The PDK used here is IHP SG13G2 with a modified .lib file: the timing, capacitance and power values were changed, while the .lef, .gds and wire RC files are unchanged. All results below are for the modified .lib, and differ from what the original PDK gives.

File: src/rtl/sipo_frame_ctrl.sv
// Serial-in/parallel-out frame controller: start-triggered WIDTH-bit capture with a
// valid/ready parallel output and sticky overrun. Optional parity: SIPO_FRAME_PARITY_EN.
module sipo_frame_ctrl #(
  parameter int unsigned WIDTH = 4,
  parameter int unsigned CNT_W = 4
) (
  input  logic             clk,
  input  logic             rst,
  input  logic             start_i,
  input  logic             se_in_i,
  input  logic             out_ready_i,
  input  logic             clr_ovr_i,
  output logic [WIDTH-1:0] pa_out_o,
  output logic             pa_valid_o,
  output logic             busy_o,
  output logic             overrun_o,
  output logic             parity_err_o
);

  typedef enum logic [1:0] {StIdle, StShift, StLoad, StPar} state_e;

  localparam logic [CNT_W-1:0] LastCnt = CNT_W'(WIDTH - 1);

  state_e           state_q, state_d;
  logic [WIDTH-1:0] shreg_q, shreg_d;
  logic [WIDTH-1:0] pa_out_q, pa_out_d;
  logic [CNT_W-1:0] cnt_q, cnt_d;
  logic             pa_valid_q, pa_valid_d;
  logic             overrun_q, overrun_d;
  logic             load_ok;
  logic             ovr_set;
`ifdef SIPO_FRAME_PARITY_EN
  logic             par_bit_q, par_bit_d;
  logic             parity_err_q, parity_err_d;
`endif

  always_comb begin
    state_d    = state_q;
    shreg_d    = shreg_q;
    cnt_d      = cnt_q;
    pa_out_d   = pa_out_q;
    pa_valid_d = pa_valid_q;
    load_ok    = 1'b0;
    ovr_set    = 1'b0;
`ifdef SIPO_FRAME_PARITY_EN
    par_bit_d    = par_bit_q;
    parity_err_d = parity_err_q;
`endif

    // Consumer handshake; a LOAD on the same edge overrides it below.
    if (pa_valid_q && out_ready_i) begin
      pa_valid_d = 1'b0;
    end

    unique case (state_q)
      StIdle: begin
        if (start_i) begin
          shreg_d = {se_in_i, shreg_q[WIDTH-1:1]};
          cnt_d   = CNT_W'(1);
          state_d = StShift;
        end
      end
      StShift: begin
        shreg_d = {se_in_i, shreg_q[WIDTH-1:1]};
        if (cnt_q == LastCnt) begin
          cnt_d = '0;
`ifdef SIPO_FRAME_PARITY_EN
          state_d = StPar;
`else
          state_d = StLoad;
`endif
        end else begin
          cnt_d = cnt_q + CNT_W'(1);
        end
      end
      StPar: begin
`ifdef SIPO_FRAME_PARITY_EN
        par_bit_d = se_in_i;
`endif
        state_d = StLoad;
      end
      StLoad: begin
        load_ok = !pa_valid_q || out_ready_i;
        ovr_set = !load_ok;
        if (load_ok) begin
          pa_out_d   = shreg_q;
          pa_valid_d = 1'b1;
`ifdef SIPO_FRAME_PARITY_EN
          parity_err_d = (^shreg_q) ^ par_bit_q;
`endif
        end
        state_d = StIdle;
      end
      default: state_d = StIdle;
    endcase

    // Setting the flag takes priority over a simultaneous clear.
    if (ovr_set) begin
      overrun_d = 1'b1;
    end else if (clr_ovr_i) begin
      overrun_d = 1'b0;
    end else begin
      overrun_d = overrun_q;
    end
  end

  always_ff @(posedge clk or negedge rst) begin
    if (!rst) begin
      state_q    <= StIdle;
      shreg_q    <= '0;
      cnt_q      <= '0;
      pa_out_q   <= '0;
      pa_valid_q <= 1'b0;
      overrun_q  <= 1'b0;
`ifdef SIPO_FRAME_PARITY_EN
      par_bit_q    <= 1'b0;
      parity_err_q <= 1'b0;
`endif
    end else begin
      state_q    <= state_d;
      shreg_q    <= shreg_d;
      cnt_q      <= cnt_d;
      pa_out_q   <= pa_out_d;
      pa_valid_q <= pa_valid_d;
      overrun_q  <= overrun_d;
`ifdef SIPO_FRAME_PARITY_EN
      par_bit_q    <= par_bit_d;
      parity_err_q <= parity_err_d;
`endif
    end
  end

  assign pa_out_o   = pa_out_q;
  assign pa_valid_o = pa_valid_q;
  assign busy_o     = (state_q != StIdle);
  assign overrun_o  = overrun_q;
`ifdef SIPO_FRAME_PARITY_EN
  assign parity_err_o = parity_err_q;
`else
  assign parity_err_o = 1'b0;
`endif

endmodule

File: config.mk
export PLATFORM = ihp-sg13g2
export DESIGN_NAME = sipo_frame_ctrl
export DESIGN_NICKNAME = d
export VERILOG_FILES = /design/src/rtl/sipo_frame_ctrl.sv
export SDC_FILE = /design/constraint.sdc
export NUM_CORES = 1
export LEC_CHECK = 0
export BUFFER_PORTS_ARGS = -buffer_cell sg13g2_buf_2
export CAP_MARGIN = 20
export CORE_AREA = 35 35 98 101
export CTS_CLUSTER_SIZE = 7
export DETAILED_ROUTE_END_ITERATION = 7
export DIE_AREA = 0 0 133 136
export LIB_FILES = /design/modified/sg13g2_stdcell_typ_1p20V_25C.lib
export PLACE_DENSITY = 0.64
export SETUP_SLACK_MARGIN = 0.1
export SLEW_MARGIN = 20
export SYNTH_ARGS = -nofsm -noshare
export SYNTH_HDL_FRONTEND = slang
export SYNTH_SLANG_ARGS = --single-unit
File: constraint.sdc
create_clock -name clk -period 0.8 [get_ports clk]
set_input_delay 0.04 -clock clk [delete_from_list [all_inputs] [get_ports clk]]
set_output_delay 0.04 -clock clk [all_outputs]
set_load 0.1 [all_outputs]
File: ihp-sg13g2_excerpts/config.mk
# From ihp-sg13g2/config.mk (excerpt)
# A value set with ?= is a default, which the design's own settings replace.
export DONT_USE_CELLS += \
sg13g2_lgcp_1 \
sg13g2_sighold \
sg13g2_slgcp_1 \
sg13g2_dfrbp_2
export MIN_ROUTING_LAYER    ?= Metal2
export MAX_ROUTING_LAYER    ?= Metal5
File: ihp-sg13g2_excerpts/tech.lef
# From ihp-sg13g2/lef/sg13g2_tech.lef (excerpt)
LAYER Metal2
  TYPE ROUTING ;
  DIRECTION VERTICAL ;
  PITCH 0.48 ;
  WIDTH 0.20 ;
END Metal2
LAYER Metal3
  TYPE ROUTING ;
  DIRECTION HORIZONTAL ;
  PITCH 0.42 ;
  WIDTH 0.20 ;
END Metal3
LAYER Metal4
  TYPE ROUTING ;
  DIRECTION VERTICAL ;
  PITCH 0.48 ;
  WIDTH 0.20 ;
END Metal4
LAYER Metal5
  TYPE ROUTING ;
  DIRECTION HORIZONTAL ;
  PITCH 0.42 ;
  WIDTH 0.20 ;
END Metal5
# From ihp-sg13g2/lef/sg13g2_stdcell.lef (excerpt)
SITE CoreSite
  CLASS CORE ;
  SIZE 0.48 BY 3.78 ;
END CoreSite
File: ihp-sg13g2_excerpts/setRC.tcl
# From ihp-sg13g2/setRC.tcl (excerpt)
# Resistance in kohm and capacitance in pF, per um of wire. Final timing uses extracted values instead.
set_layer_rc -layer Metal2 -resistance 2.53519E-03 -capacitance 1.69121E-04
set_layer_rc -layer Metal3 -resistance 1.54329E-03 -capacitance 1.82832E-04
set_layer_rc -layer Metal4 -resistance 6.31424E-04 -capacitance 1.66454E-04
set_layer_rc -layer Metal5 -resistance 6.84051E-04 -capacitance 8.57431E-05
set_wire_rc -signal -resistance 2.07259E-03 -capacitance 1.73072E-04
set_wire_rc -clock -resistance 2.48603E-03 -capacitance 1.44812E-04
File: ihp-sg13g2_excerpts/modified/cells.lib
/* modified .lib: these are not the original PDK's values */
/* An excerpt, not the whole library; the values are the modified ones that the flow read. It holds,
   for a selection of cell families, the type with the most instances after synthesis. Some cells of
   the worst setup path after layout are included. Delay tables are given for some arcs of that
   path, cut to the rows and columns near its slews and loads. Where several tables fit an arc's
   edges, the slowest sets its delay; tables that set no delay on this path are left out. Further
   tables are examples, with their first few index points only. Other cells, attributes and tables
   are omitted. */
/* /design/modified/sg13g2_stdcell_typ_1p20V_25C.lib (modified) */
library (sg13g2_stdcell_typ_1p20V_25C) {
  delay_model : table_lookup;
  capacitive_load_unit (1,pf);
  leakage_power_unit : "1pW";
  time_unit : "1ns";
  voltage_unit : "1V";
  input_threshold_pct_fall : 50;
  input_threshold_pct_rise : 50;
  nom_voltage : 1.2;
  output_threshold_pct_fall : 50;
  output_threshold_pct_rise : 50;
  slew_lower_threshold_pct_fall : 20;
  slew_lower_threshold_pct_rise : 20;
  slew_upper_threshold_pct_fall : 80;
  slew_upper_threshold_pct_rise : 80;
  power_lut_template (POWER_7x7ds1) {
    variable_1 : input_transition_time;
    variable_2 : total_output_net_capacitance;
  }
  lu_table_template (TIMING_DELAY_7x7ds1) {
    variable_1 : input_net_transition;
    variable_2 : total_output_net_capacitance;
  }
  power_lut_template (passive_POWER_7x1ds1) {
    variable_1 : input_transition_time;
  }
  cell (sg13g2_a21oi_1) {
    area : 9.072;
    cell_leakage_power : 131.649;
    pin (Y) {
      direction : "output";
      function : "!((A1*A2)+B1)";
      timing () {
        related_pin : "A1";
        timing_sense : negative_unate;
        timing_type : combinational;
        cell_rise (TIMING_DELAY_7x7ds1) {
          index_1 ("0.0186, 0.0966, 0.174");
          index_2 ("0.001, 0.0234");
          values ( \
            "0.03659, 0.139388", \
            "0.0566653, 0.164706", \
            "0.0676545, 0.185993" \
          );
        }
      }
    }
    pin (A1) {
      direction : "input";
      capacitance : 0.00250155;
      rise_capacitance : 0.00247831;
      fall_capacitance : 0.00252479;
    }
    pin (A2) {
      direction : "input";
      capacitance : 0.00253108;
      rise_capacitance : 0.00256953;
      fall_capacitance : 0.00249262;
    }
    pin (B1) {
      direction : "input";
      capacitance : 0.00238898;
      rise_capacitance : 0.0024475;
      fall_capacitance : 0.00233047;
    }
  }
  cell (sg13g2_and2_1) {
    area : 9.072;
    cell_leakage_power : 156.875;
    pin (X) {
      direction : "output";
      function : "(A*B)";
      timing () {
        related_pin : "A";
        timing_sense : positive_unate;
        timing_type : combinational;
        cell_rise (TIMING_DELAY_7x7ds1) {
          index_1 ("0.0186, 0.0966, 0.174");
          index_2 ("0.001, 0.0234, 0.039");
          values ( \
            "0.0371266, 0.0756459, 0.10012", \
            "0.0551528, 0.0942172, 0.118648", \
            "0.0669822, 0.106509, 0.131067" \
          );
        }
      }
    }
    pin (A) {
      direction : "input";
      capacitance : 0.00249171;
      rise_capacitance : 0.00249348;
      fall_capacitance : 0.00248993;
    }
    pin (B) {
      direction : "input";
      capacitance : 0.0024854;
      rise_capacitance : 0.00253771;
      fall_capacitance : 0.00243309;
    }
  }
  cell (sg13g2_buf_16) {
    area : 45.36;
    cell_leakage_power : 2465.99;
    pin (X) {
      direction : "output";
      function : "A";
      timing () {
        related_pin : "A";
        timing_sense : positive_unate;
        timing_type : combinational;
        cell_rise (TIMING_DELAY_7x7ds1) {
          index_1 ("0.0186, 0.0966, 0.174");
          index_2 ("0.001, 0.3744, 0.624");
          values ( \
            "0.0335818, 0.0779652, 0.104402", \
            "0.056166, 0.101266, 0.127646", \
            "0.0708156, 0.117125, 0.143389" \
          );
        }
      }
    }
    pin (A) {
      direction : "input";
      capacitance : 0.0143219;
      rise_capacitance : 0.0145621;
      fall_capacitance : 0.0140818;
    }
  }
  cell (sg13g2_dfrbpq_1) {
    area : 48.9888;
    cell_leakage_power : 878.088;
    pin (Q) {
      direction : "output";
      function : "IQ";
      timing () {
        related_pin : "CLK";
        timing_sense : non_unate;
        timing_type : rising_edge;
        cell_fall (TIMING_DELAY_7x7ds1) {
          index_1 ("0.0186, 0.0966");
          index_2 ("0.001, 0.0234, 0.039");
          values ( \
            "0.117257, 0.15893, 0.185236", \
            "0.145839, 0.187608, 0.214018" \
          );
        }
      }
    }
    pin (CLK) {
      direction : "input";
      capacitance : 0.00232653;
      rise_capacitance : 0.00249425;
      fall_capacitance : 0.00213085;
      internal_power () {
        rise_power (passive_POWER_7x1ds1) {
          index_1 ("0.0186, 0.0966");
          values ( \
            "0.00872697, 0.0084218" \
          );
        }
      }
    }
    pin (D) {
      direction : "input";
      capacitance : 0.00119248;
      rise_capacitance : 0.00118401;
      fall_capacitance : 0.00120096;
    }
    pin (RESET_B) {
      direction : "input";
      capacitance : 0.00427279;
      rise_capacitance : 0.00428114;
      fall_capacitance : 0.00426584;
    }
    ff (IQ,IQN) {
      clear : "RESET_B'";
      clocked_on : "CLK";
      next_state : "D";
    }
  }
  cell (sg13g2_inv_1) {
    area : 5.4432;
    cell_leakage_power : 56.7029;
    pin (Y) {
      direction : "output";
      function : "!(A)";
      timing () {
        related_pin : "A";
        timing_sense : negative_unate;
        timing_type : combinational;
        cell_rise (TIMING_DELAY_7x7ds1) {
          index_1 ("0.0186, 0.0966");
          index_2 ("0.001, 0.0234");
          values ( \
            "0.0129558, 0.053485", \
            "0.025095, 0.0802488" \
          );
        }
      }
    }
    pin (A) {
      direction : "input";
      capacitance : 0.0031542;
      rise_capacitance : 0.00321112;
      fall_capacitance : 0.00309728;
    }
  }
  cell (sg13g2_mux2_1) {
    area : 18.144;
    cell_leakage_power : 310.387;
    pin (X) {
      direction : "output";
      function : "(!S*A0)+(S*A1)";
      timing () {
        related_pin : "S";
        timing_sense : negative_unate;
        timing_type : combinational;
        when : "(A0 * !A1)";
        cell_rise (TIMING_DELAY_7x7ds1) {
          index_1 ("0.0186, 0.0966");
          index_2 ("0.001, 0.0234");
          values ( \
            "0.0647147, 0.10349", \
            "0.0833633, 0.122197" \
          );
        }
      }
      internal_power () {
        related_pin : "S";
        rise_power (POWER_7x7ds1) {
          index_1 ("0.0186, 0.0966");
          index_2 ("0.001, 0.0234");
          values ( \
            "0.00771525, 0.00803876", \
            "0.00763762, 0.00794472" \
          );
        }
      }
    }
    pin (A0) {
      direction : "input";
      capacitance : 0.00258591;
      rise_capacitance : 0.0026254;
      fall_capacitance : 0.00254641;
    }
    pin (A1) {
      direction : "input";
      capacitance : 0.00268269;
      rise_capacitance : 0.00272202;
      fall_capacitance : 0.00264336;
    }
    pin (S) {
      direction : "input";
      capacitance : 0.00469679;
      rise_capacitance : 0.00473983;
      fall_capacitance : 0.00465375;
    }
  }
  cell (sg13g2_nand2b_2) {
    area : 14.5152;
    pin (Y) {
      direction : "output";
      function : "!(!A_N*B)";
      timing () {
        related_pin : "A_N";
        timing_sense : positive_unate;
        timing_type : combinational;
        cell_fall (TIMING_DELAY_7x7ds1) {
          index_1 ("0.0186, 0.0966, 0.174");
          index_2 ("0.001, 0.0468");
          values ( \
            "0.0715816, 0.159998", \
            "0.104029, 0.192636", \
            "0.126258, 0.215956" \
          );
        }
      }
    }
    pin (A_N) {
      direction : "input";
      capacitance : 0.00248564;
      rise_capacitance : 0.00252226;
      fall_capacitance : 0.00244903;
    }
    pin (B) {
      direction : "input";
      capacitance : 0.0063457;
      rise_capacitance : 0.00645047;
      fall_capacitance : 0.00624092;
    }
  }
  cell (sg13g2_nand3_1) {
    area : 9.072;
    cell_leakage_power : 96.7751;
    pin (Y) {
      direction : "output";
      function : "!(A*B*C)";
    }
    pin (A) {
      direction : "input";
      capacitance : 0.00325414;
      rise_capacitance : 0.00329479;
      fall_capacitance : 0.00321349;
    }
    pin (B) {
      direction : "input";
      capacitance : 0.00340072;
      rise_capacitance : 0.00351985;
      fall_capacitance : 0.0032816;
    }
    pin (C) {
      direction : "input";
      capacitance : 0.00336646;
      rise_capacitance : 0.00350328;
      fall_capacitance : 0.00322964;
    }
  }
  cell (sg13g2_nor2_1) {
    area : 7.2576;
    cell_leakage_power : 99.5082;
    pin (Y) {
      direction : "output";
      function : "!(A+B)";
      timing () {
        related_pin : "A";
        timing_sense : negative_unate;
        timing_type : combinational;
        cell_rise (TIMING_DELAY_7x7ds1) {
          index_1 ("0.0186, 0.0966");
          index_2 ("0.001, 0.0234, 0.039");
          values ( \
            "0.0310414, 0.127959, 0.194395", \
            "0.0485518, 0.15099, 0.21765" \
          );
        }
      }
    }
    pin (A) {
      direction : "input";
      capacitance : 0.00285824;
      rise_capacitance : 0.00283145;
      fall_capacitance : 0.00288503;
    }
    pin (B) {
      direction : "input";
      capacitance : 0.00274392;
      rise_capacitance : 0.0028132;
      fall_capacitance : 0.00267462;
    }
  }
  cell (sg13g2_o21ai_1) {
    area : 9.072;
    cell_leakage_power : 117.775;
    pin (Y) {
      direction : "output";
      function : "!((A1+A2)*B1)";
      timing () {
        related_pin : "A1";
        timing_sense : negative_unate;
        timing_type : combinational;
        cell_rise (TIMING_DELAY_7x7ds1) {
          index_1 ("0.0186, 0.0966");
          index_2 ("0.001, 0.0234");
          values ( \
            "0.0374312, 0.125231", \
            "0.053395, 0.143378" \
          );
        }
      }
      internal_power () {
        related_pin : "B1";
        rise_power (POWER_7x7ds1) {
          index_1 ("0.0186, 0.0966");
          index_2 ("0.001, 0.0234, 0.039");
          values ( \
            "0.00177792, 0.00231708, 0.00230907", \
            "0.00161691, 0.00206929, 0.0021102" \
          );
        }
      }
    }
    pin (A1) {
      direction : "input";
      capacitance : 0.00360756;
      rise_capacitance : 0.00370667;
      fall_capacitance : 0.00350844;
    }
    pin (A2) {
      direction : "input";
      capacitance : 0.00357444;
      rise_capacitance : 0.00377447;
      fall_capacitance : 0.00337442;
    }
    pin (B1) {
      direction : "input";
      capacitance : 0.0034343;
      rise_capacitance : 0.00353059;
      fall_capacitance : 0.00333801;
    }
  }
  cell (sg13g2_or3_1) {
    area : 12.7008;
    cell_leakage_power : 130.458;
    pin (X) {
      direction : "output";
      function : "(A+B+C)";
      timing () {
        related_pin : "A";
        timing_sense : positive_unate;
        timing_type : combinational;
        cell_rise (TIMING_DELAY_7x7ds1) {
          index_1 ("0.0186, 0.0966, 0.174");
          index_2 ("0.001, 0.0234");
          values ( \
            "0.0348605, 0.0713864", \
            "0.0569387, 0.0936776", \
            "0.0719491, 0.109278" \
          );
        }
      }
    }
    pin (A) {
      direction : "input";
      capacitance : 0.00249046;
      rise_capacitance : 0.00250062;
      fall_capacitance : 0.00248031;
    }
    pin (B) {
      direction : "input";
      capacitance : 0.00242652;
      rise_capacitance : 0.0024618;
      fall_capacitance : 0.00239124;
    }
    pin (C) {
      direction : "input";
      capacitance : 0.00230696;
      rise_capacitance : 0.00239941;
      fall_capacitance : 0.00221451;
    }
  }
  cell (sg13g2_tielo) {
    area : 7.2576;
    cell_leakage_power : 94.2922;
    pin (L_LO) {
      direction : "output";
      function : "0";
    }
  }
}
# results with the modified .lib
# --- Word-level counts from Yosys, hierarchy flattened ---
# Cells that the tools add are included.
totals:
  ff_bits: 16
  output_inout_bits: 8
op_classes:
  add_sub_neg: 1
  n_eq_ne: 6
  n_mux: 14
  reduce_logical: 11
ops:
  columns: ["operator", "count"]
  rows:
  - ["4-bit case mux with 2 select lines", 2]
  - ["4-bit two-way mux", 3]
  - ["2-bit case mux with 4 select lines", 1]
  - ["1-bit two-way mux", 6]
  - ["2-bit AND reduction", 3]
  - ["2-bit nonzero test", 3]
  - ["4-bit by 1-bit adder with 4-bit output, second input constant", 1]
  - ["2-bit equality test, second input constant", 2]
  - ["4-bit by 2-bit equality test with 1-bit output, second input constant", 1]
  - ["2-bit two-way mux", 2]
  - ["2-bit inequality test, second input constant", 2]
  - ["2-bit by 1-bit equality test with 1-bit output, second input constant", 1]
  - ["1-bit zero test", 2]
  - ["2-bit zero test", 1]
  - ["1-bit logical AND", 1]
  - ["1-bit logical OR", 1]

# --- Longest topological paths before layout ---
logic_depth:
  depth_word: 5
  depth_mapped: 4

# --- Worst setup path before layout ---
# OpenSTA, ideal clock, no wires.
synth_path:
  kind: "reg-to-reg"
  start: "register pa_valid_q, in the netlist pa_valid_o"
  end: "register pa_out_q[0], in the netlist pa_out_o[0]"
  setup_ns: 0.090
  t_arrival_ns: 0.588
  t_required_ns: 0.710
  slack_ns: 0.122
  path_stages_with_launch: 4
  path_cell_list: "dfrbpq_1 -> nand2b_2 -> nand2b_2 -> mux2_1"
synth_via:
  elab_chain_len: 3
synth_rtl:
  columns: ["item", "line", "text"]
  rows:
  - ["start, declared", "28", "logic pa_valid_q, pa_valid_d;"]
  - ["start signal, assigned", "124", "pa_valid_q <= pa_valid_d;"]
  - ["1-bit zero test", "83", "load_ok = !pa_valid_q || out_ready_i;"]
  - ["1-bit logical OR", "83", null]
  - ["2-bit AND reduction (no line)", null, null]
  - ["end signal, assigned", "123", "pa_out_q <= pa_out_d;"]
  - ["end, declared", "26", "logic [WIDTH-1:0] pa_out_q, pa_out_d;"]
# No other way between the ends.
# A chain may end at the register's enable or synchronous reset.

# --- Final worst setup path ---
layout_path:
  start: "register state_q[0]"
  end: "register pa_out_q[1], in the netlist pa_out_o[1]"
layout_via:
  elab_chain_len: 2
layout_rtl:
  columns: ["item", "line", "text"]
  rows:
  - ["start, declared", "24", "state_e state_q, state_d;"]
  - ["start signal, assigned", "109", "state_q <= StIdle;"]
  - ["start signal, assigned", "120", "state_q <= state_d;"]
  - ["2-bit equality test", "55", "unique case (state_q)"]
  - ["2-bit AND reduction (no line)", null, null]
# No other way between the ends.

# --- Use of the excerpt's cells after synthesis ---
synth_cells_by_type:
  columns: ["cell", "count", "area_um2"]
  rows:
  - ["dfrbpq_1", 16, 783.8]
  - ["mux2_1", 8, 145.2]
  - ["o21ai_1", 8, 72.6]
  - ["nand3_1", 5, 45.4]
  - ["nand2b_2", 3, 43.5]
  - ["nor2_1", 3, 21.8]
  - ["inv_1", 3, 16.3]
  - ["or3_1", 2, 25.4]
  - ["buf_16", 1, 45.4]
  - ["a21oi_1", 1, 9.1]
  - ["and2_1", 1, 9.1]
  - ["tielo", 1, 7.3]
  - ["types not in the excerpt (7)", 11, 99.8]
  - ["total", 63, 1324.5]

# --- Cell delays on the worst setup path of the routed design ---
# Loads are pin plus wire capacitance. Wire resistance can move a delay away from a plain table lookup.
layout_launch:
  kind: "reg-to-reg"
  launch_clk_at_ns: 0.0952
layout_path_arcs:
  columns: ["cell", "pins", "edges", "wire_delay_in_ns", "input_transition_ns", "load_pF", "arc_delay_ns"]
  rows:
  - ["dfrbpq_1", "CLK to Q", "rise to fall", 0.0000, 0.0281, 0.0306, 0.1744]
  - ["nand2b_2", "A_N to Y", "fall to fall", 0.0003, 0.0755, 0.0114, 0.1154]
  - ["nand2b_2", "A_N to Y", "fall to fall", 0.0000, 0.0505, 0.0216, 0.1246]
  - ["mux2_1", "S to X", "fall to rise", 0.0002, 0.0660, 0.0022, 0.0782]
layout_path_end:
  t_arrival_ns: 0.5882
  t_required_ns: 0.8071
  slack_ns: 0.2189

# results with the modified .lib
==> flow_summary_export.csv <==
group,metric,value,unit
synthesis,synth_most_common_cell,"dfrbpq_1",
clock_tree,hold_buffers,0,
timing,post-route-period-util,72.6,%
layout,utilization,37.5,%
critical_path,critPathLaunchType,"register",
global_routing,grt_first_pass_wirelength,3.10,mm
synthesis,synthTopCellsByCount,"dfrbpq_1 (16), mux2_1 (8), o21ai_1 (8)",
floorplanning,core,3800,um2
synthesis,seq_area_frac_synth,59.2,%
synthesis,synth_top_area_share,59.2,%
timing,finalHoldViolations,0,
critical_path,required,0.81,ns
hold_path,min_path_type,"input port to register",
layout,fillCellCount,243,
route,vias,458,
clock_tree,cts_htree_levels,2,
layout,nets,87,
synthesis,netlist_area,1320,um2
route,drt_first_pass_iters,2,
clock_tree,clk_latency,0.10,ns
global_routing,grtUsageTotal,1.67,%
layout,drive_gt1_share,25.3,%
timing,grt_setup_unrepaired,"no",
layout,syn2layout_area_growth,7.67,%
clock_tree,cts.sinks,16,
floorplanning,die-height,136,um
floorplanning,dieWidth,133,um
global_routing,first_global_vias,484,
clock_tree,cts_root_buf,"buf_2",
clock_tree,cts_made_buffers,5,
critical_path,crit_arrival,0.59,ns
route,drc,0,
synthesis,ys_ff_latch,16,
floorplanning,die_area,18100,um2
floorplanning,nWellTaps,0,
placed_design,globalplace.congestion,0.499,
power,power_density,1900,nW/um2
clock_tree,clk_path_buf_depth,2,
placed_design,dp.cells,74,
critical_path,crit_path_max_fanout,8,
critical_path,crit_path_cell_trace,"nand2b_2, nand2b_2, mux2_1",
synthesis,syn_avg_cell_area,21.0,um2
timing,setup_tns,0,ns
timing,fmax,1.72,GHz
global_routing,antenna_found_initial,0,
route,wl_per_cell,26.2,um
timing,drv_fanout,0,
route,first_iter_violations,8,
floorplanning,io_pins,14,
job,drv_cap,0,
floorplanning,row_count,16,
floorplanning,start_util,34.8,%
synthesis,synth_area_leaders,"dfrbpq_1 (59%), mux2_1 (11%), o21ai_1 (5.5%)",
clock_tree,cts.repair.resized,0,
critical_path,path_common_cell,"nand2b_2",
clock_tree,post-cts-setup-buffer-count,0,
route,ant_nets,0,
synthesis,synth_cell_types,19,
route,vias_per_cell,5.80,
layout,fin_cells,79,
critical_path,cp-end-kind,"register",
timing,fin_worst_skew,0.00387,ns
critical_path,path_class,"register to register",
clock_tree,cts_tree,"built",
timing,slew_headroom,91.8,%
timing,fin_crit,0.581,ns
route,drt_wl_total,2.07,mm
layout,n_antenna_cell,0,
outcome,status,"finished, final reports clean",
placed_design,place_hpwl,1.68,mm
placed_design,buffer_ports.inserted,12,
critical_path,max_stage_delay,0.17,ns
global_routing,grt-ovfl-total,0,
synthesis,synth-simple-area-share,16.8,%
synthesis,synth_flop_cell,"dfrbpq_1",
global_routing,grt_start_max_net_pins,9,
synthesis,ys_warn_count,1,
critical_path,cpMaxStageDelayCell,"dfrbpq_1",
synthesis,synth_top_area_cell,"dfrbpq_1",
timing,setup_viol,0,
synthesis,yosys-mux-area-fraction,11.0,%
timing,fin_hold_ws,0.0603,ns
clock_tree,clk_pin_slew,0.03,ns
timing,tightest_slew,0.205,ns
synthesis,synth_comb_area_leader,"simple AND/OR/NAND/NOR gates",
synthesis,synth-compound-area-share,6.16,%
timing,slew_viol_final,0,
synthesis,synth_xor_area_share,0,%
synthesis,postSynthNetCount,69,
power,p_leak,0.249,uW
synthesis,syn_inst,63,
power,peakVddDrop,0.00393,V
report_power, final:
group | internal, uW | switching, uW
sequential | 1230 | 190
clock | 122 | 139
combinational | 295 | 732
metrics by stage:
stage | instance area (um2) | setup slack (ns) | power (uW)
final | 1430 | 0.219 | 2710
after global routing | 1430 | 0.188 | 2860
after CTS | 1430 | 0.217 | 2750
after detailed placement | 1380 | 0.231 | 2480
after global placement | 1380 | 0.237 | 2460
after floorplan | 1320 | 0.122 | 2330
worst max-delay path: cells and delay by family (launching register included):
family           cells  cell delay (ns)
muxes                1             0.08
DFF                  1             0.17
and+or+nand+nor      2             0.24
cells in the final DEF (no fill, tap or decap), drive strengths merged:
| cell | n |
|---|---|
| mux2 | 8 |
| nand3b | 1 |
| tielo | 1 |
| inv | 3 |
| nand2b | 5 |
| and2 | 1 |
| nand3 | 5 |
| nand2 | 4 |
| nor2 | 3 |
| o21ai | 8 |
| nor3 | 1 |
| dfrbpq | 16 |
| buf | 19 |
| nor2b | 1 |
| or3 | 2 |
| a21oi | 1 |
state kept, by name, indices dropped and copies added, names as in the netlist:
signal / count
cnt_q: 4
overrun_o: 1
pa_out_o: 4
pa_valid_o: 1
shreg_q: 4
state_q: 2
path summary, 6_finish.rpt:
| kind | start | endpoint | slack (ns) | depth (start not counted) |
|---|---|---|---|---|
| max | state_q[0] | pa_out_o[1] | 0.22 | 3 |
| min | se_in_i | shreg_q[3] | 0.06 | 2 |
| max reg2reg | state_q[0] | pa_out_o[1] | 0.22 | 3 |
| min reg2reg | pa_out_o[3] | pa_out_o[3] | 0.21 | 1 |
| max in group asynchronous | rst | shreg_q[3] | 0.59 | 2 |
| min in group asynchronous | rst | pa_out_o[3] | 0.08 | 1 |
routing by layer:
metal	wire length [um]	GRT usage, %	vias to the layer above
Metal2	1030	3.60	202
Metal3	1040	3.13	0
Metal5	0	0	-
Metal1	-	-	256
Metal4	0	0	0
layout make-up:
type / count / area, um2 / area share, %
Multi-Input combinational cell: 40 / 450 / 31.6
Tie cell: 1 / 7.26 / 0.509
Timing Repair Buffer: 14 / 123 / 8.65
Clock buffer: 5 / 45.4 / 3.18
Inverter: 3 / 16.3 / 1.15
Sequential cell: 16 / 784 / 55.0
logic make-up after synthesis:
logic type,after synthesis
muxes,8
other,1
AOI/OAI and AO/OA,9
and+or+nand+nor,23
buffers and inverters,6
DFF,16
(Power assumes the default switching activity.)
